The PDK used here is ASAP7 with modified .lib files: the timing, capacitance and power values were changed, while the .lef, .gds and wire RC files are unchanged. All results below are for the modified .lib, and differ from what the original PDK gives.

### config.mk
export PLATFORM = asap7
export DESIGN_NAME = cdc_pulse_arbiter
export DESIGN_NICKNAME = d
export VERILOG_FILES = /design/src/rtl/cdc_arb_pkg.sv /design/src/rtl/rr_pick.sv /design/src/rtl/cdc_pulse_arbiter.sv
export SDC_FILE = /design/constraint.sdc
export NUM_CORES = 1
export LEC_CHECK = 0
export BUFFER_PORTS_ARGS = -buffer_cell BUFx4_ASAP7_75t_R
export CORE_MARGIN = 1
export CORE_UTILIZATION = 55
export CORNER = TC
export DETAILED_ROUTE_END_ITERATION = 8
export GPL_ROUTABILITY_DRIVEN = 0
export PLACE_DENSITY = 0.73
export RECOVER_POWER = 50
export SKIP_CTS_REPAIR_TIMING = 1
export SLEW_MARGIN = 20
export SYNTH_ARGS = -nofsm -noshare
export SYNTH_HDL_FRONTEND = slang
export SYNTH_HIERARCHICAL = 1
export SYNTH_MINIMUM_KEEP_SIZE = 0
export SYNTH_SLANG_ARGS = --single-unit
export TC_NLDM_LIB_FILES = /design/modified/asap7sc7p5t_AO_RVT_TT_nldm_211120.lib /design/modified/asap7sc7p5t_INVBUF_RVT_TT_nldm_220122.lib /design/modified/asap7sc7p5t_OA_RVT_TT_nldm_211120.lib /design/modified/asap7sc7p5t_SIMPLE_RVT_TT_nldm_211120.lib /design/modified/asap7sc7p5t_SEQ_RVT_TT_nldm_220123.lib
export TNS_END_PERCENT = 1
### constraint.sdc
# times in ps, capacitances in fF
create_clock -name clka -period 1860 [get_ports clka]
set_clock_uncertainty 10 [all_clocks]
set_input_delay 186 -clock clka [delete_from_list [all_inputs] [get_ports clka]]
set_output_delay 186 -clock clka [all_outputs]
set_load 2 [all_outputs]
### src/rtl/cdc_arb_pkg.sv
// Shared types and defaults for the pulse arbiter in front of the req/ack CDC channel.
package cdc_arb_pkg;

    typedef enum logic [1:0] {
        IDLE    = 2'd0,
        REQ_HI  = 2'd1,
        WAIT_LO = 2'd2
    } arb_state_e;

    localparam int TMO_CYC_DEF = 64;

endpackage

### src/rtl/rr_pick.sv
// Round-robin first-set-bit search: returns the first set index at or after ptr, wrapping.
module rr_pick #(
    parameter int NUM_REQ = 4,
    parameter int ID_W    = $clog2(NUM_REQ)
) (
    input  logic [NUM_REQ-1:0] req_vec,
    input  logic [ID_W-1:0]    ptr,
    output logic               vld,
    output logic [ID_W-1:0]    idx
);

    logic [NUM_REQ-1:0] rot;
    logic [ID_W:0]      sum;

    always_comb begin
        vld = 1'b0;
        sum = '0;
        // Doubling the vector turns the wrap-around search into a plain rotate.
        rot = NUM_REQ'({req_vec, req_vec} >> ptr);
        for (int k = 0; k < NUM_REQ; k++) begin
            if (!vld && rot[k]) begin
                vld = 1'b1;
                sum = {1'b0, ptr} + (ID_W+1)'(k);
            end
        end
        if (sum >= (ID_W+1)'(NUM_REQ)) begin
            sum = sum - (ID_W+1)'(NUM_REQ);
        end
        idx = sum[ID_W-1:0];
    end

endmodule

### src/rtl/cdc_pulse_arbiter.sv
// Counts single-cycle request pulses per requester and serialises them round-robin
// onto one 4-phase req/ack CDC channel, with sticky overflow and handshake-timeout flags.
//
// state   | meaning
// IDLE    | no handshake in flight; grant next pending requester if any
// REQ_HI  | xfer_req high, waiting for ack to rise
// WAIT_LO | xfer_req low, waiting for ack to fall
module cdc_pulse_arbiter
    import cdc_arb_pkg::*;
#(
    parameter int NUM_REQ = 4,
    parameter int CNT_W   = 4,
    parameter int ID_W    = $clog2(NUM_REQ),
    parameter int TMO_CYC = TMO_CYC_DEF
) (
    input  logic               clka,
    input  logic               rsta,
    input  logic [NUM_REQ-1:0] req_pulse,
    output logic               xfer_req,
    output logic [ID_W-1:0]    xfer_id,
    input  logic               xfer_ack,
    output logic               busy,
    output logic               pend_any,
    output logic [NUM_REQ-1:0] err_ovf,
    output logic               err_tmo
);

    localparam int TMR_W = $clog2(TMO_CYC + 1);
    localparam logic [CNT_W-1:0] CNT_MAX = '1;
    localparam logic [TMR_W-1:0] TMR_END = TMR_W'(TMO_CYC);

    arb_state_e         state_q, state_d;
    logic [ID_W-1:0]    rr_q, rr_d;
    logic               xfer_req_q, xfer_req_d;
    logic [ID_W-1:0]    xfer_id_q, xfer_id_d;
    logic [TMR_W-1:0]   timer_q, timer_d;
    logic               err_tmo_q, err_tmo_d;
    logic [NUM_REQ-1:0] err_ovf_q, err_ovf_d;
    logic [CNT_W-1:0]   pend_q [NUM_REQ];
    logic [CNT_W-1:0]   pend_d [NUM_REQ];

    logic [NUM_REQ-1:0] pend_nz;
    logic [NUM_REQ-1:0] dec_vec;
    logic               pick_vld;
    logic [ID_W-1:0]    pick_idx;
    logic               grant;

    always_comb begin
        pend_nz = '0;
        for (int i = 0; i < NUM_REQ; i++) begin
            pend_nz[i] = (pend_q[i] != '0);
        end
    end

    rr_pick #(
        .NUM_REQ (NUM_REQ),
        .ID_W    (ID_W)
    ) u_rr_pick (
        .req_vec (pend_nz),
        .ptr     (rr_q),
        .vld     (pick_vld),
        .idx     (pick_idx)
    );

    always_comb begin
        state_d    = state_q;
        rr_d       = rr_q;
        xfer_req_d = xfer_req_q;
        xfer_id_d  = xfer_id_q;
        grant      = 1'b0;
        case (state_q)
            IDLE: begin
                if (pick_vld) begin
                    grant      = 1'b1;
                    state_d    = REQ_HI;
                    xfer_req_d = 1'b1;
                    xfer_id_d  = pick_idx;
                    rr_d       = (pick_idx == ID_W'(NUM_REQ - 1)) ? '0 : pick_idx + 1'b1;
                end
            end
            REQ_HI: begin
                if (xfer_ack) begin
                    xfer_req_d = 1'b0;
                    state_d    = WAIT_LO;
                end
            end
            WAIT_LO: begin
                if (!xfer_ack) begin
                    state_d = IDLE;
                end
            end
            default: begin
                state_d    = IDLE;
                xfer_req_d = 1'b0;
            end
        endcase

        // Timeout only flags; the handshake itself is never abandoned.
        timer_d = timer_q;
        if (state_d != state_q) begin
            timer_d = '0;
        end else if (state_q != IDLE && timer_q != TMR_END) begin
            timer_d = timer_q + 1'b1;
        end
        err_tmo_d = err_tmo_q | (timer_d == TMR_END);
    end

    always_comb begin
        dec_vec   = '0;
        err_ovf_d = err_ovf_q;
        for (int i = 0; i < NUM_REQ; i++) begin
            dec_vec[i] = grant && (pick_idx == ID_W'(i));
            pend_d[i]  = pend_q[i];
            if (req_pulse[i] && !dec_vec[i]) begin
                if (pend_q[i] == CNT_MAX) begin
                    err_ovf_d[i] = 1'b1;
                end else begin
                    pend_d[i] = pend_q[i] + 1'b1;
                end
            end else if (dec_vec[i] && !req_pulse[i]) begin
                pend_d[i] = pend_q[i] - 1'b1;
            end
        end
    end

    always_ff @(posedge clka) begin
        if (rsta) begin
            state_q    <= IDLE;
            rr_q       <= '0;
            xfer_req_q <= 1'b0;
            xfer_id_q  <= '0;
            timer_q    <= '0;
            err_tmo_q  <= 1'b0;
            err_ovf_q  <= '0;
            for (int i = 0; i < NUM_REQ; i++) begin
                pend_q[i] <= '0;
            end
        end else begin
            state_q    <= state_d;
            rr_q       <= rr_d;
            xfer_req_q <= xfer_req_d;
            xfer_id_q  <= xfer_id_d;
            timer_q    <= timer_d;
            err_tmo_q  <= err_tmo_d;
            err_ovf_q  <= err_ovf_d;
            for (int i = 0; i < NUM_REQ; i++) begin
                pend_q[i] <= pend_d[i];
            end
        end
    end

    assign xfer_req = xfer_req_q;
    assign xfer_id  = xfer_id_q;
    assign busy     = (state_q != IDLE);
    assign pend_any = |pend_nz;
    assign err_ovf  = err_ovf_q;
    assign err_tmo  = err_tmo_q;

endmodule

### asap7_excerpts/config.mk
# From asap7/config.mk (excerpt)
# The design's config.mk overrides what is set with ?=.
export DONT_USE_CELLS          = *x1p*_ASAP7* *xp*_ASAP7*
export DONT_USE_CELLS          += SDF* ICG*
export PLACE_DENSITY ?= 0.60
export MIN_ROUTING_LAYER       ?= M2
export MIN_CLK_ROUTING_LAYER   ?= M4
export MAX_ROUTING_LAYER       ?= M7
### asap7_excerpts/tech.lef
# From asap7/lef/asap7_tech_1x_201209.lef (excerpt)
LAYER M2
  TYPE ROUTING ;
  DIRECTION HORIZONTAL ;
  WIDTH 0.018 ;
  PITCH 0.045 0.036 ;
END M2
LAYER M3
  TYPE ROUTING ;
  DIRECTION VERTICAL ;
  PITCH 0.036 ;
  WIDTH 0.018 ;
END M3
LAYER M4
  TYPE ROUTING ;
  DIRECTION HORIZONTAL ;
  PITCH 0.048 ;
  WIDTH 0.024 ;
END M4
LAYER M5
  TYPE ROUTING ;
  DIRECTION VERTICAL ;
  PITCH 0.048 ;
  WIDTH 0.024 ;
END M5
LAYER M6
  TYPE ROUTING ;
  DIRECTION HORIZONTAL ;
  PITCH 0.064 ;
  WIDTH 0.032 ;
END M6
LAYER M7
  TYPE ROUTING ;
  DIRECTION VERTICAL ;
  PITCH 0.064 ;
  WIDTH 0.032 ;
  TYPE ROUTING ;
  DIRECTION VERTICAL ;
END M7
# From asap7/lef/asap7sc7p5t_28_R_1x_220121a.lef (excerpt)
SITE asap7sc7p5t
  CLASS CORE ;
  SIZE 0.054 BY 0.270 ;
END asap7sc7p5t
### asap7_excerpts/setRC.tcl
# From asap7/setRC.tcl (excerpt)
# Resistance in kohm and capacitance in fF, per um of wire. Final timing uses extracted values instead.
set_layer_rc -layer M2 -resistance 4.62311E-02 -capacitance 1.84542E-01
set_layer_rc -layer M3 -resistance 3.63251E-02 -capacitance 1.53955E-01
set_layer_rc -layer M4 -resistance 2.03083E-02 -capacitance 1.89434E-01
set_layer_rc -layer M5 -resistance 1.93005E-02 -capacitance 1.71593E-01
set_layer_rc -layer M6 -resistance 1.18619E-02 -capacitance 1.76146E-01
set_layer_rc -layer M7 -resistance 1.25311E-02 -capacitance 1.47030E-01
set_wire_rc -signal -resistance 3.23151E-02 -capacitance 1.73323E-01
set_wire_rc -clock -resistance 5.13971E-02 -capacitance 1.44549E-01
### asap7_excerpts/modified/cells.lib
/* modified .lib (not the original values) */
/* Excerpt of the modified library that the flow read. Cells: for some kinds of gate, the type with
   the most instances after synthesis of the first run. It also covers part of the worst setup path
   after layout of the first run. Delay tables are given for some arcs of that path, cut to the rows
   and columns near its slews and loads. Of an arc's conditions, only those that set its delay on
   the path are kept. The other tables are samples, cut to their first index points. All files have
   the units and conditions of the first. Everything else is left out. */
/* /design/modified/asap7sc7p5t_AO_RVT_TT_nldm_211120.lib (modified) */
library (asap7sc7p5t_AO_RVT_TT_nldm_211120) {
  delay_model : table_lookup;
  capacitive_load_unit (1,ff);
  leakage_power_unit : "1pW";
  time_unit : "1ps";
  voltage_unit : "1V";
  nom_voltage : 0.7;
  lu_table_template (delay_template_7x7_x1) {
    variable_1 : input_net_transition;
    variable_2 : total_output_net_capacitance;
  }
  cell (AO32x1_ASAP7_75t_R) {
    area : 0.11664;
    leakage_power () {
      value : 142.738;
    }
    pin (Y) {
      direction : output;
      function : "(A1 * A2 * A3) + (B1 * B2)";
      timing () {
        related_pin : "B1";
        timing_sense : positive_unate;
        timing_type : combinational;
        when : "(A1 * A2 * !A3 * B2)";
        cell_rise (delay_template_7x7_x1) {
          index_1 ("20, 40");
          index_2 ("0.72, 1.44, 2.88");
          values ( \
            "38.4899, 43.9824, 53.3418", \
            "46.3077, 51.9093, 61.3175" \
          );
        }
      }
    }
    pin (A1) {
      direction : input;
      capacitance : 0.552639;
      rise_capacitance : 0.548362;
      fall_capacitance : 0.552639;
    }
    pin (A2) {
      direction : input;
      capacitance : 0.458559;
      rise_capacitance : 0.458559;
      fall_capacitance : 0.4545;
    }
    pin (A3) {
      direction : input;
      capacitance : 0.51186;
      rise_capacitance : 0.51186;
      fall_capacitance : 0.507156;
    }
    pin (B1) {
      direction : input;
      capacitance : 0.487356;
      rise_capacitance : 0.487356;
      fall_capacitance : 0.487341;
    }
    pin (B2) {
      direction : input;
      capacitance : 0.441246;
      rise_capacitance : 0.441246;
      fall_capacitance : 0.435021;
    }
  }
}
/* /design/modified/asap7sc7p5t_INVBUF_RVT_TT_nldm_220122.lib (modified) */
library (asap7sc7p5t_INVBUF_RVT_TT_nldm_211120) {
  lu_table_template (delay_template_7x7_x1) {
    variable_1 : input_net_transition;
    variable_2 : total_output_net_capacitance;
  }
  power_lut_template (power_template_7x7_x1) {
    variable_1 : input_transition_time;
    variable_2 : total_output_net_capacitance;
  }
  cell (BUFx2_ASAP7_75t_R) {
    area : 0.0729;
    leakage_power () {
      value : 240.11;
    }
    pin (Y) {
      direction : output;
      function : "A";
      timing () {
        related_pin : "A";
        timing_sense : positive_unate;
        timing_type : combinational;
        cell_rise (delay_template_7x7_x1) {
          index_1 ("5, 10, 20");
          index_2 ("1.44, 2.88, 5.76");
          values ( \
            "27.594, 32.9965, 42.7318", \
            "30.4905, 35.7795, 45.6932", \
            "35.7544, 41.0792, 50.7715" \
          );
        }
      }
    }
    pin (A) {
      direction : input;
      capacitance : 0.544965;
      rise_capacitance : 0.544965;
      fall_capacitance : 0.544915;
    }
  }
  cell (INVx1_ASAP7_75t_R) {
    area : 0.04374;
    leakage_power () {
      value : 85.4352;
    }
    pin (Y) {
      direction : output;
      function : "!A";
      internal_power () {
        related_pin : "A";
        rise_power (power_template_7x7_x1) {
          index_1 ("5, 10, 20");
          index_2 ("0.72, 1.44");
          values ( \
            "0.0899662, 0.0923202", \
            "0.0860154, 0.0882361", \
            "0.0846301, 0.0860339" \
          );
        }
      }
    }
    pin (A) {
      direction : input;
      capacitance : 0.77491;
      rise_capacitance : 0.77491;
      fall_capacitance : 0.774559;
    }
  }
  cell (INVx8_ASAP7_75t_R) {
    area : 0.1458;
    pin (Y) {
      direction : output;
      function : "!A";
      timing () {
        related_pin : "A";
        timing_sense : negative_unate;
        timing_type : combinational;
        cell_rise (delay_template_7x7_x1) {
          index_1 ("40, 80, 160");
          index_2 ("5.76, 11.52");
          values ( \
            "23.657, 31.6811", \
            "31.6366, 42.7194", \
            "42.5611, 57.9454" \
          );
        }
      }
    }
    pin (A) {
      direction : input;
      capacitance : 5.76321;
      rise_capacitance : 5.76321;
      fall_capacitance : 5.75984;
    }
  }
}
/* /design/modified/asap7sc7p5t_OA_RVT_TT_nldm_211120.lib (modified) */
library (asap7sc7p5t_OA_RVT_TT_nldm_211120) {
  lu_table_template (delay_template_7x7_x1) {
    variable_1 : input_net_transition;
    variable_2 : total_output_net_capacitance;
  }
  cell (OA211x2_ASAP7_75t_R) {
    area : 0.11664;
    leakage_power () {
      value : 207.564;
    }
    pin (Y) {
      direction : output;
      function : "(A1 * B * C) + (A2 * B * C)";
      timing () {
        related_pin : "A1";
        timing_sense : positive_unate;
        timing_type : combinational;
        cell_rise (delay_template_7x7_x1) {
          index_1 ("5, 10, 20");
          index_2 ("1.44, 2.88, 5.76");
          values ( \
            "39.8553, 46.198, 56.7879", \
            "41.9899, 48.3407, 58.918", \
            "46.6789, 53.0067, 63.5528" \
          );
        }
      }
    }
    pin (A1) {
      direction : input;
      capacitance : 0.409997;
      rise_capacitance : 0.405823;
      fall_capacitance : 0.409997;
    }
    pin (A2) {
      direction : input;
      capacitance : 0.434203;
      rise_capacitance : 0.433987;
      fall_capacitance : 0.434203;
    }
    pin (B) {
      direction : input;
      capacitance : 0.330802;
      rise_capacitance : 0.330802;
      fall_capacitance : 0.325541;
    }
    pin (C) {
      direction : input;
      capacitance : 0.339741;
      rise_capacitance : 0.339741;
      fall_capacitance : 0.332519;
    }
  }
}
/* /design/modified/asap7sc7p5t_SIMPLE_RVT_TT_nldm_211120.lib (modified) */
library (asap7sc7p5t_SIMPLE_RVT_TT_nldm_211120) {
  lu_table_template (delay_template_7x7_x1) {
    variable_1 : input_net_transition;
    variable_2 : total_output_net_capacitance;
  }
  power_lut_template (power_template_7x7_x1) {
    variable_1 : input_transition_time;
    variable_2 : total_output_net_capacitance;
  }
  cell (AND2x2_ASAP7_75t_R) {
    area : 0.08748;
    leakage_power () {
      value : 220.185;
    }
    pin (Y) {
      direction : output;
      function : "(A * B)";
      timing () {
        related_pin : "B";
        timing_sense : positive_unate;
        timing_type : combinational;
        cell_rise (delay_template_7x7_x1) {
          index_1 ("80, 160");
          index_2 ("1.44, 2.88");
          values ( \
            "71.8506, 79.263", \
            "89.5714, 97.3916" \
          );
        }
      }
    }
    pin (A) {
      direction : input;
      capacitance : 0.507492;
      rise_capacitance : 0.507492;
      fall_capacitance : 0.493608;
    }
    pin (B) {
      direction : input;
      capacitance : 0.552638;
      rise_capacitance : 0.552326;
      fall_capacitance : 0.552638;
    }
  }
  cell (FAx1_ASAP7_75t_R) {
    area : 0.20412;
    leakage_power () {
      value : 305.552;
    }
    pin (CON) {
      direction : output;
      function : "(!A * !B) + (!A * !CI) + (!B * !CI)";
      timing () {
        related_pin : "CI";
        timing_sense : negative_unate;
        timing_type : combinational;
        when : "(!A * B)";
        cell_rise (delay_template_7x7_x1) {
          index_1 ("40, 80");
          index_2 ("1.44, 2.88");
          values ( \
            "53.02, 70.0363", \
            "69.5235, 89.7335" \
          );
        }
      }
    }
    pin (SN) {
      direction : output;
      function : "(A * B * !CI) + (A * !B * CI) + (!A * B * CI) + (!A * !B * !CI)";
    }
    pin (A) {
      direction : input;
      capacitance : 1.64426;
      rise_capacitance : 1.64096;
      fall_capacitance : 1.64426;
    }
    pin (B) {
      direction : input;
      capacitance : 1.79704;
      rise_capacitance : 1.79627;
      fall_capacitance : 1.79704;
    }
    pin (CI) {
      direction : input;
      capacitance : 1.34501;
      rise_capacitance : 1.34307;
      fall_capacitance : 1.34501;
    }
  }
  cell (NAND2x1_ASAP7_75t_R) {
    area : 0.08748;
    leakage_power () {
      value : 170.61;
    }
    pin (Y) {
      direction : output;
      function : "(!A) + (!B)";
      timing () {
        related_pin : "A";
        timing_sense : negative_unate;
        timing_type : combinational;
        cell_rise (delay_template_7x7_x1) {
          index_1 ("5, 10, 20");
          index_2 ("0.72, 1.44, 2.88");
          values ( \
            "19.5089, 25.0816, 35.9509", \
            "22.7339, 28.4895, 39.3225", \
            "29.6113, 35.2585, 46.2256" \
          );
        }
      }
      internal_power () {
        related_pin : "B";
        rise_power (power_template_7x7_x1) {
          index_1 ("5, 10, 20");
          index_2 ("0.72, 1.44");
          values ( \
            "0.16675, 0.173383", \
            "0.16019, 0.165387", \
            "0.1537, 0.157654" \
          );
        }
      }
    }
    pin (A) {
      direction : input;
      capacitance : 1.24763;
      rise_capacitance : 1.24763;
      fall_capacitance : 1.202;
    }
    pin (B) {
      direction : input;
      capacitance : 1.24782;
      rise_capacitance : 1.24594;
      fall_capacitance : 1.24782;
    }
  }
  cell (NOR2x1_ASAP7_75t_R) {
    area : 0.08748;
    leakage_power () {
      value : 84.5247;
    }
    pin (Y) {
      direction : output;
      function : "(!A * !B)";
      timing () {
        related_pin : "A";
        timing_sense : negative_unate;
        timing_type : combinational;
        cell_rise (delay_template_7x7_x1) {
          index_1 ("5, 10, 20");
          index_2 ("0.72, 1.44");
          values ( \
            "11.4902, 14.9637", \
            "13.3517, 16.8526", \
            "16.3073, 20.2029" \
          );
        }
      }
    }
    pin (A) {
      direction : input;
      capacitance : 1.14155;
      rise_capacitance : 1.09867;
      fall_capacitance : 1.14155;
    }
    pin (B) {
      direction : input;
      capacitance : 1.15959;
      rise_capacitance : 1.15959;
      fall_capacitance : 1.15677;
    }
  }
  cell (OR4x1_ASAP7_75t_R) {
    area : 0.10206;
    leakage_power () {
      value : 135.017;
    }
    pin (Y) {
      direction : output;
      function : "(A) + (B) + (C) + (D)";
      timing () {
        related_pin : "C";
        timing_sense : positive_unate;
        timing_type : combinational;
        cell_fall (delay_template_7x7_x1) {
          index_1 ("20, 40, 80");
          index_2 ("2.88, 5.76");
          values ( \
            "61.1538, 74.7394", \
            "65.8702, 79.4286", \
            "73.7931, 87.6726" \
          );
        }
      }
    }
    pin (A) {
      direction : input;
      capacitance : 0.506749;
      rise_capacitance : 0.506749;
      fall_capacitance : 0.503623;
    }
    pin (B) {
      direction : input;
      capacitance : 0.469077;
      rise_capacitance : 0.459913;
      fall_capacitance : 0.469077;
    }
    pin (C) {
      direction : input;
      capacitance : 0.46561;
      rise_capacitance : 0.456475;
      fall_capacitance : 0.46561;
    }
    pin (D) {
      direction : input;
      capacitance : 0.482147;
      rise_capacitance : 0.471573;
      fall_capacitance : 0.482147;
    }
  }
  cell (XNOR2x1_ASAP7_75t_R) {
    area : 0.17496;
    pin (Y) {
      direction : output;
      function : "(A * B) + (!A * !B)";
      timing () {
        related_pin : "B";
        timing_sense : positive_unate;
        timing_type : combinational;
        when : "A";
        cell_rise (delay_template_7x7_x1) {
          index_1 ("10, 20, 40, 80");
          index_2 ("0.72, 1.44");
          values ( \
            "36.7147, 40.4343", \
            "40.8636, 44.4949", \
            "47.5453, 51.3359", \
            "57.7613, 61.6909" \
          );
        }
      }
    }
    pin (A) {
      direction : input;
      capacitance : 1.70191;
      rise_capacitance : 1.66472;
      fall_capacitance : 1.70191;
    }
    pin (B) {
      direction : input;
      capacitance : 1.69831;
      rise_capacitance : 1.68609;
      fall_capacitance : 1.69831;
    }
  }
  cell (XOR2x2_ASAP7_75t_R) {
    area : 0.16038;
    leakage_power () {
      value : 346.978;
    }
    pin (Y) {
      direction : output;
      function : "(A * !B) + (!A * B)";
    }
    pin (A) {
      direction : input;
      capacitance : 1.03134;
      rise_capacitance : 0.939845;
      fall_capacitance : 1.03134;
    }
    pin (B) {
      direction : input;
      capacitance : 1.08867;
      rise_capacitance : 1.08867;
      fall_capacitance : 1.08006;
    }
  }
}
/* /design/modified/asap7sc7p5t_SEQ_RVT_TT_nldm_220123.lib (modified) */
library (asap7sc7p5t_SEQ_RVT_TT_nldm_220123) {
  lu_table_template (delay_template_7x7) {
    variable_1 : input_net_transition;
    variable_2 : total_output_net_capacitance;
  }
  power_lut_template (passive_power_template_7x1) {
    variable_1 : input_transition_time;
  }
  cell (DFFHQNx1_ASAP7_75t_R) {
    area : 0.2916;
    leakage_power () {
      value : 307.848;
    }
    pin (QN) {
      direction : output;
      function : "IQN";
      timing () {
        related_pin : "CLK";
        timing_sense : non_unate;
        timing_type : rising_edge;
        cell_rise (delay_template_7x7) {
          index_1 ("20, 40, 80");
          index_2 ("1.44, 2.88, 5.76");
          values ( \
            "108.391, 123.551, 148.968", \
            "118.711, 133.882, 159.29", \
            "132.899, 148.079, 173.495" \
          );
        }
      }
    }
    pin (CLK) {
      direction : input;
      capacitance : 0.517462;
      rise_capacitance : 0.517169;
      fall_capacitance : 0.517462;
      internal_power () {
        when : "(!D * !QN)";
        fall_power (passive_power_template_7x1) {
          index_1 ("5, 10");
          values ( \
            "0.395948, 0.393579" \
          );
        }
      }
    }
    pin (D) {
      direction : input;
      capacitance : 0.609116;
      rise_capacitance : 0.609116;
      fall_capacitance : 0.60572;
    }
    ff (IQN,IQNN) {
      clocked_on : "CLK";
      next_state : "!D";
    }
  }
}
# results with the modified .lib
## Yosys cells after proc, flatten, opt, wreduce, memory -nomap -nowiden

Memory sizes are Yosys's and may differ from the RTL's.
Index checks and enable logic that the tools add are counted.

| word-level totals | value |
|---|---|
| RAM bits | 16 |
| input port bits | 7 |
| word-level logic and storage cells | 128 |
| memories kept | 1 |
| register bits after elaboration | 19 |
| output and inout port bits | 10 |

Memories:

| name | words | bits a word | read ports | clocked after Yosys merged registers in | write ports | line | RTL |
|---|---|---|---|---|---|---|---|
| pend_q | 4 | 4 | 4 | 0 | 4 | cdc_pulse_arbiter.sv:39 | `logic [CNT_W-1:0] pend_q [NUM_REQ];` |

| operators by class | value |
|---|---|
| bitwise logic cells | 6 |
| $lt $le $gt $ge | 1 |
| shifts and indexed selects | 1 |
| add/sub/neg operators | 14 |
| muxes and demuxes | 40 |
| reductions and logical operators | 41 |
| eq/ne operators | 14 |

Operators with widths:

| kind | count |
|---|---|
| $mux 4 | 16 |
| $add 4x1->4 const B | 4 |
| $eq 4x4->1 const B | 4 |
| $logic_and 1x1->1 | 16 |
| $reduce_bool 4->1 | 4 |
| $sub 4x1->4 const B | 4 |
| $mux 7 | 2 |
| $mux 2 | 6 |
| $logic_not 1->1 | 11 |
| $mux 1 | 11 |
| $reduce_and 2->1 | 5 |
| $mux 3 | 3 |
| $shr 8x2->4 | 1 |
| $add 7x1->7 const B | 1 |
| $eq 7x7->1 const B | 1 |
| $ne 7x7->1 const B | 1 |
| $add 2x2->3 const B | 2 |
| $eq 2x2->1 const B | 3 |
| $pmux 2 s3 | 1 |
| $or 1x1->1 | 5 |
| $eq 2x1->1 const B | 2 |
| $logic_not 2->1 | 2 |
| $ne 2x2->1 const B | 2 |
| $reduce_or 4->1 | 1 |
| other kinds (9) | 9 |

## Depth between registers and ports, before layout

Gate-level depths: netlist of the first run.
An unclocked memory read counts as a cell.

| depth | value |
|---|---|
| word-level depth | 21 |
| depth in mapped cells | 17 |
| mapped depth without buffers | 15 |

## Hierarchy

Netlist of the first run, hierarchy kept.

By module, submodules not included:

| module | cells each | times used | area an instance (um2) | sequential area each (um2) |
|---|---|---|---|---|
| cdc_pulse_arbiter | 243 | 1 | 30.239 | 10.206 |
| rr_pick | 14 | 1 | 1.254 | 0.000 |

## Worst setup path after synthesis of the first run

No wires, ideal clock.

| path | value |
|---|---|
| path type | register -> register |
| start | memory pend_q[2][1] |
| end | memory pend_q[3][3] |
| required time | 1809.1 ps |
| clock period less this slack | 962.0 ps |
| stages on the path, launching flop included | 18 |
| setup slack | 898.0 ps |
| arrival time | 911.1 ps |
| cell sequence | DFFHQNx1 -> AND4x1 -> INVx1 -> INVx1 -> OAI21x1 -> AO32x1 -> AOI21x1 -> BUFx3 -> AND5x1 -> OR2x2 -> BUFx6f -> INVx3 -> FAx1 -> FAx1 -> AND2x2 -> AO32x1 -> XNOR2x2 -> AND2x2 |

RTL lines:

| item | line |
|---|---|
| from (decl) | cdc_pulse_arbiter.sv:39 |

## The excerpt's cells in the synthesized netlist of the first run

Instances and area:

| cell | count | total area (um2) |
|---|---|---|
| INVx1 | 41 | 1.793 |
| DFFHQNx1 | 35 | 10.206 |
| NAND2x1 | 20 | 1.750 |
| BUFx2 | 20 | 1.458 |
| AND2x2 | 16 | 1.400 |
| OA211x2 | 14 | 1.633 |
| NOR2x1 | 10 | 0.875 |
| FAx1 | 8 | 1.633 |
| OR4x1 | 7 | 0.714 |
| XOR2x2 | 6 | 0.962 |
| AO32x1 | 6 | 0.700 |
| XNOR2x1 | 2 | 0.350 |
| INVx8 | 1 | 0.146 |
| other types (22) | 71 | 7.873 |
| total | 257 | 31.493 |

## Cell delays on the worst setup path of the routed design of the first run

Loads are pin plus wire capacitance. Wire resistance can move a delay away from a plain table lookup.

| start of the path | value |
|---|---|
| path type | register -> register |
| clock arrival at the launching flip-flop | 90.1 ps |

Arc by arc:

| cell | arc | transitions | wire delay to the input (ps) | input transition (ps) | fanout | load (fF) | cell delay (ps) | output arrival (ps) |
|---|---|---|---|---|---|---|---|---|
| DFFHQNx1 | CLK to QN | rise to rise | 0.0 | 59.7 | 4 | 4.33 | 153.3 | 243.4 |
| AND4x1 | A to Y | rise to rise | 0.8 | 97.1 | 2 | 2.02 | 103.7 | 347.9 |
| INVx1 | A to Y | rise to fall | 0.3 | 55.3 | 4 | 3.45 | 46.7 | 394.9 |
| OR4x1 | C to Y | fall to fall | 0.2 | 55.8 | 6 | 5.32 | 80.1 | 475.2 |
| AND3x1 | C to Y | fall to fall | 0.9 | 58.3 | 10 | 8.23 | 109.3 | 585.4 |
| AND3x1 | C to Y | fall to fall | 1.3 | 126.1 | 3 | 1.79 | 87.4 | 674.2 |
| OR2x2 | B to Y | fall to fall | 0.2 | 35.9 | 3 | 8.36 | 56.1 | 730.5 |
| INVx8 | A to Y | fall to rise | 0.3 | 44.0 | 2 | 2.07 | 19.1 | 749.9 |
| FAx1 | CI to CON | rise to fall | 0.1 | 20.3 | 1 | 1.48 | 35.0 | 785.0 |
| FAx1 | CI to CON | fall to rise | 0.1 | 72.1 | 2 | 1.62 | 68.6 | 853.7 |
| AND2x2 | B to Y | rise to rise | 0.1 | 88.8 | 1 | 0.57 | 69.3 | 923.1 |
| AO32x1 | B1 to Y | rise to rise | 0.0 | 21.3 | 1 | 1.73 | 46.4 | 969.5 |
| XNOR2x1 | B to Y | rise to rise | 0.1 | 32.2 | 1 | 1.19 | 47.3 | 1017.0 |
| AND2x4 | B to Y | rise to rise | 0.1 | 55.9 | 1 | 0.66 | 56.0 | 1073.2 |

| end of the path | value |
|---|---|
| arrival time | 1073.2 ps |
| required time | 1916.1 ps |
| setup slack | 842.9 ps |

# results with the modified .lib
==> results of run 1 <==
through the flow:
step	std cells	worst slack (ps)	power, mW	hold WS (ps)
2_1_floorplan	257	898.0	0.09849	111.3
3_3_place_gp	301	864.5	0.09900	114.3
3_5_place_dp	301	862.6	0.09952	113.0
4_1_cts	309	842.1	0.1134	95.33
5_1_grt	309	805.5	0.1182	89.71
6_report	309	842.9	0.1130	99.18
flip-flops by register name (all words and copies together) (netlist names):
register and count:
xfer_id 2, err_tmo 1, state_q 2, xfer_req 1
pend_q 16, rr_q 2, timer_q 7, err_ovf 4
critical path, delay by kind of cell, from the launching register on:
| kind | cells | cell delay [ps] |
|---|---|---|
| AND/OR/NAND/NOR | 7 | 562 |
| flip-flops | 1 | 153 |
| adder cells (fa/ha/maj) | 2 | 104 |
| buffers and inverters | 2 | 66 |
| XOR/XNOR | 1 | 47 |
| AO/OA/AOI/OAI | 1 | 46 |
layout make-up:
type,instances,area (µm²),area share
repair buffers,16,1.633,0.04897
inverters,45,2.129,0.06384
well taps,54,1.575,0.04722
multi-input cells,151,16.85,0.5055
clock buffers,6,0.8019,0.02405
flip-flops and latches,35,10.21,0.3061
clock inverters,2,0.1458,0.004373
worst max-delay path by stage:
stage	cells past startpoint	startpoint	endpoint	slack, ps
after floorplan	17	pend_q[2][1]	pend_q[3][3]	898
after detailed placement	13	pend_q[3][1]	pend_q[1][3]	863
final	13	pend_q[3][0]	pend_q[1][3]	843
after CTS	13	pend_q[3][1]	pend_q[1][3]	842
after global placement	13	pend_q[3][1]	pend_q[1][3]	865
after global routing	13	pend_q[3][1]	pend_q[1][3]	806
cell families after synthesis:
kind of cell	synth area share
xor+xnor	0.06713
buf+inv	0.1407
flops	0.3241
compound gates	0.1690
fa+ha+maj	0.05185
simple gates	0.2472
synthesized netlist by cell type, drive strengths merged:
master / instances / area [µm²]
INV: 45 / 2.129
DFFHQN: 35 / 10.21
BUF: 26 / 2.304
NAND2: 20 / 1.750
AND2: 17 / 1.545
OA211: 14 / 1.633
OA21: 11 / 1.123
AND3: 10 / 0.8748
NOR2: 10 / 0.8748
OR4: 9 / 0.9477
FA: 8 / 1.633
XNOR2: 7 / 1.152
AND4: 6 / 0.6269
AO32: 6 / 0.6998
XOR2: 6 / 0.9623
AO21: 5 / 0.4374
OAI21: 5 / 0.5832
OR3: 5 / 0.4374
AOI21: 4 / 0.4666
AND5: 2 / 0.2333
NAND3: 2 / 0.3208
OR2: 2 / 0.1750
AO211: 1 / 0.2333
OA33: 1 / 0.1458
layer usage:
layer / wire length [µm] / share of wire
M7: 0 / 0
M5: 13 / 0.028
M3: 212 / 0.46
M2: 200 / 0.44
M4: 31 / 0.068
M6: 0 / 0
where the power goes:
group          switching (mW)  total, mW  internal, mW
clock network         0.00885     0.0140       0.00513
registers             0.00711     0.0298        0.0227
logic                  0.0378     0.0692        0.0313
==> results.py, run 1 <==
metrics = {
    "status": {
        "status": "finished, final reports clean",
    },
    "clock_tree": {
        "htreeDepth": 2,
        "clk_pin_slew_worst_paths_ps": 65,
        "cts-root-buf": "BUFx2",
        "numCtsBuffers": 5,
        "clockBufferDepth": 2,
        "insertion_delay_ps": 92,
        "cts_tree": "built",
        "clock-sinks": 35,
    },
    "synth": {
        "avgSynthCellArea_um2": 0.1225,
        "ys_warn_count": 33,
        "synth_seq_cells": 35,
        "synth.distinct_cells": 35,
        "syn_area_um2": 31.49,
        "ys_seq_area_frac": 0.3241,
        "syn_inst": 257,
        "syn-num-nets": 272,
    },
    "routing": {
        "drt_wl_total_um": 457,
        "routedWlPerCell_um": 1.479,
        "drt_iter0_drc": 42,
        "drt-pass1-iter-count": 3,
        "drc_errors": 0,
        "vias_per_cell": 6.479,
        "ant_nets": 0,
        "num_vias": 2002,
    },
    "min_path": {
        "hold_class": "input port to register",
        "hold_end": "rr_q[0]",
        "hold_depth": 2,
        "hp-start": "rsta",
    },
    "global_route": {
        "first_global_vias": 1823,
        "use_m4": 0.02618,
        "grt_overflow": 0,
        "grt_use_total": 0.06597,
        "grtUsagem2": 0.1511,
        "grt_pass1_wl_um": 778,
        "grt_max_degree": 25,
        "busiest_layer": "M2",
        "gr-usage-m3": 0.1232,
    },
    "floorplanning": {
        "rows": 27,
        "floorplan.die_area_um2": 91.53,
        "die_h_um": 9.567,
        "die_w_um": 9.567,
        "fp.coreArea_um2": 54.72,
        "initial_core_util": 0.5755,
        "pin_count": 17,
    },
    "timing": {
        "final.setup.tns_ps": 0,
        "tightest_slew_ps": 228.2,
        "max_clock_freq_mhz": 983.1,
        "finalHoldViolCount": 0,
        "finalMaxSlewViolations": 0,
        "rsz0062_at_grt": "no",
        "setup_violations": 0,
        "period_share": 0.5469,
        "relSlewSlack": 0.2870,
        "post-route-min-period_ps": 1017,
    },
    "placed_design": {
        "place_area_um2": 32.40,
        "io_buffers": 16,
        "dp_hpwl_um": 339,
    },
    "worst_setup_path": {
        "critical_path_arrival_ps": 1073,
        "required_ps": 1916,
        "r2r-end": "pend_q[1][3]",
        "reg2reg_setup_slack_ps": 843,
        "critical_path.endpoint_type": "register",
        "worstPathCellList": "AND4x1 -> INVx1 -> OR4x1 -> AND3x1 -> AND3x1 -> OR2x2 -> INVx8 -> FAx1 -> FAx1 -> AND2x2 -> AO32x1 -> XNOR2x1 -> AND2x4",
        "cp_max_fo": 10,
        "path_class": "register to register",
        "ff2ff_path_depth": 13,
        "r2r_start": "pend_q[3][0]",
        "crit_slowest_cell": "DFFHQNx1",
        "slowest_delay_ps": 153,
        "cp-start-kind": "register",
    },
    "power_and_ir_drop": {
        "pwr_density_cell_nw_per_um2": 3388,
        "ir_drop_uv": 738.1,
        "p_leak_nw": 40.17,
    },
    "final_layout": {
        "layout_commonest_cell": "INVx1",
        "finalInstanceArea_um2": 33.34,
        "drive_gt1_frac": 0.3451,
        "final_util": 0.6094,
        "finalNetCount": 269,
        "layout_common_cells": "41 x INVx1, 35 x DFFHQNx1, 20 x NAND2x1, 16 x AND2x2, 16 x BUFx4",
        "antenna_cells": 0,
        "num-fill-cells": 296,
        "area_growth_pct": 5.879,
    },
    "run": {
        "cap_violations": 0,
    },
}
Power figures use the tool's default switching activity.
==> inputs of run 2 (changes only) <==
clock period = 1030 ps   (was 1860 ps; I/O delays follow)
# results with the modified .lib
==> run 2 against run 1 <==
Clock power rose by 26%. Clock-buffer cell count did not move. Die area did not move. Sequential share of layout area did not move. Design area did not move. Global-route usage barely moved. Power rose by 76%. Critical path depth rose by 2. Flip-flop and latch count did not move. First-iteration DRC count fell by 21%. Critical path type unchanged. Largest cell class unchanged. Highest routed layer unchanged.
==> results.py, run 2 (same netlist as run 1, synthesis figures left out) <==
metrics = {
    "timing": {
        "finalHoldViolCount": 0,
        "setup_violations": 0,
        "final.setup.tns_ps": 0,
        "post-route-min-period_ps": 981.7,
        "rsz0062_at_grt": "no",
        "max_clock_freq_mhz": 1019,
        "relSlewSlack": 0.2959,
        "hold_slack_ps": 23.82,
        "tightest_slew_ps": 225.3,
        "period_share": 0.9531,
        "finalMaxSlewViolations": 0,
    },
    "worst_setup_path": {
        "ff2ff_path_depth": 15,
        "r2r_start": "pend_q[2][2]",
        "path_class": "register to register",
        "required_ps": 1085,
        "cp_max_fo": 8,
        "cp-start-kind": "register",
        "critical_path.endpoint_type": "register",
        "endpoint": "pend_q[3][3]",
        "reg2reg_setup_slack_ps": 48,
        "r2r-end": "pend_q[3][3]",
        "critical_path_arrival_ps": 1037,
        "crit_start": "pend_q[2][2]",
    },
    "power_and_ir_drop": {
        "pwr-share-comb": 0.653,
        "clkPwrFrac": 0.089,
        "pwr-share-seq": 0.258,
        "p_sw_mw": 0.09566,
        "switching_share": 0.4818,
        "ir_drop_uv": 1396,
        "pwr_density_cell_nw_per_um2": 5954,
        "p_leak_nw": 40.04,
        "p_int_mw": 0.1028,
    },
    "routing": {
        "drt_wl_total_um": 458,
        "drt_iter0_drc": 33,
        "wl_m3_um": 222,
        "vias_per_cell": 6.304,
        "drc_errors": 0,
        "ant_nets": 0,
        "routedWlPerCell_um": 1.463,
        "num_vias": 1973,
        "wl_m4_um": 28,
        "wl_m2_um": 199,
        "drt-pass1-iter-count": 2,
    },
    "floorplanning": {
        "die_w_um": 9.567,
        "fp.coreArea_um2": 54.72,
        "die_h_um": 9.567,
        "floorplan.die_area_um2": 91.53,
        "pin_count": 17,
        "initial_core_util": 0.5755,
        "rows": 27,
    },
    "placed_design": {
        "dp_hpwl_um": 343.9,
        "io_buffers": 16,
        "place_area_um2": 32.83,
    },
    "clock_tree": {
        "clockBufferDepth": 2,
        "numCtsBuffers": 5,
        "cts-root-buf": "BUFx2",
        "htreeDepth": 2,
        "clk_pin_slew_worst_paths_ps": 54,
        "cts_tree": "built",
        "insertion_delay_ps": 90,
        "clock-sinks": 35,
    },
    "final_layout": {
        "largest_reg_flops": 16,
        "finalInstanceArea_um2": 33.34,
        "layout_common_cells": "41 x INVx1, 35 x DFFHQNx1, 20 x NAND2x1, 16 x AND2x2, 16 x BUFx4",
        "antenna_cells": 0,
        "area_growth_pct": 5.879,
        "regMostFlops": "pend_q",
        "finalNetCount": 274,
        "drive_gt1_frac": 0.3552,
        "layout_commonest_cell": "INVx1",
    },
    "min_path": {
        "hp-start": "rsta",
        "hold_class": "input port to register",
    },
    "global_route": {
        "grt_pass1_wl_um": 779,
        "grt_use_total": 0.06603,
        "grt_max_degree": 25,
        "grt_overflow": 0,
        "first_global_vias": 1848,
    },
    "status": {
        "status": "finished, final reports clean",
    },
    "run": {
        "cap_violations": 0,
    },
}
## run 2: cell count changes in the layout (fill, tap and decap cells not counted)
| cell | before | now |
|---|---|---|
| BUFx2 | 5 | 6 |
| INVx3 | 3 | 2 |
| BUFx3 | 0 | 5 |
| BUFx24 | 1 | 0 |
## run 2: how the worst min path moves through the flow
| stage | slack (ps) | cells after the start | end |
|---|---|---|---|
| 2_1_floorplan | 101 | 1 | state_q[1] |
| 3_3_place_gp | 112 | 2 | err_tmo |
| 3_5_place_dp | 112 | 2 | err_tmo |
| 4_1_cts | 20 | 2 | rr_q[0] |
| 5_1_grt | 18 | 2 | rr_q[0] |
| 6_report | 24 | 2 | rr_q[0] |
## run 2: per-stage QoR
step / utilization / setup WS [ps] / cells / power, mW
after global placement: 0.6001 / 60.55 / 306 / 0.1812
after CTS: 0.6094 / 49.11 / 313 / 0.1994
final: 0.6094 / 48.31 / 313 / 0.1985
after global routing: 0.6094 / 24.74 / 313 / 0.2079
after floorplan: - / 67.99 / 257 / 0.1778
after detailed placement: 0.6001 / 66.52 / 306 / 0.1818
## run 2: layer usage
layer | vias up | share of wire | track usage
M1 | 812 | - | -
M2 | 1087 | 0.43 | 0.1501
M3 | 62 | 0.48 | 0.1285
M4 | 12 | 0.061 | 0.02251
M5 | 0 | 0.020 | 0.01967
M6 | 0 | 0 | 0
M7 | - | 0 | 0
## run 2: final cells by class
cell class,count,area [µm²]
Tap cell,54,1.575
Sequential cell,35,10.21
Clock inverter,1,0.07290
Clock buffer,6,0.4374
Multi-Input combinational cell,151,16.85
Fill cell,293,21.37
Timing Repair Buffer,21,2.070
Inverter,45,2.129
## run 2: power groups by stage
stage	logic, mW	clock network (mW)	registers [mW]
final	0.130	0.0177	0.0513
after global routing	0.137	0.0195	0.0519
after CTS	0.130	0.0182	0.0512
after detailed placement	0.129	0	0.0526
after global placement	0.129	0	0.0525
after floorplan	0.125	0	0.0528
## run 2: worst max-delay path, stage by stage (launching register included)
cell and delay (ps):
DFFHQNx1 143, AND4x1 89, INVx1 35, INVx1 37, OAI21x1 21, AO32x1 54, AOI21x1 53, AND5x1 123
OR2x2 54, INVx3 17, FAx1 43, FAx1 59, AND2x2 71, AO32x1 48, XNOR2x2 56, AND2x2 43
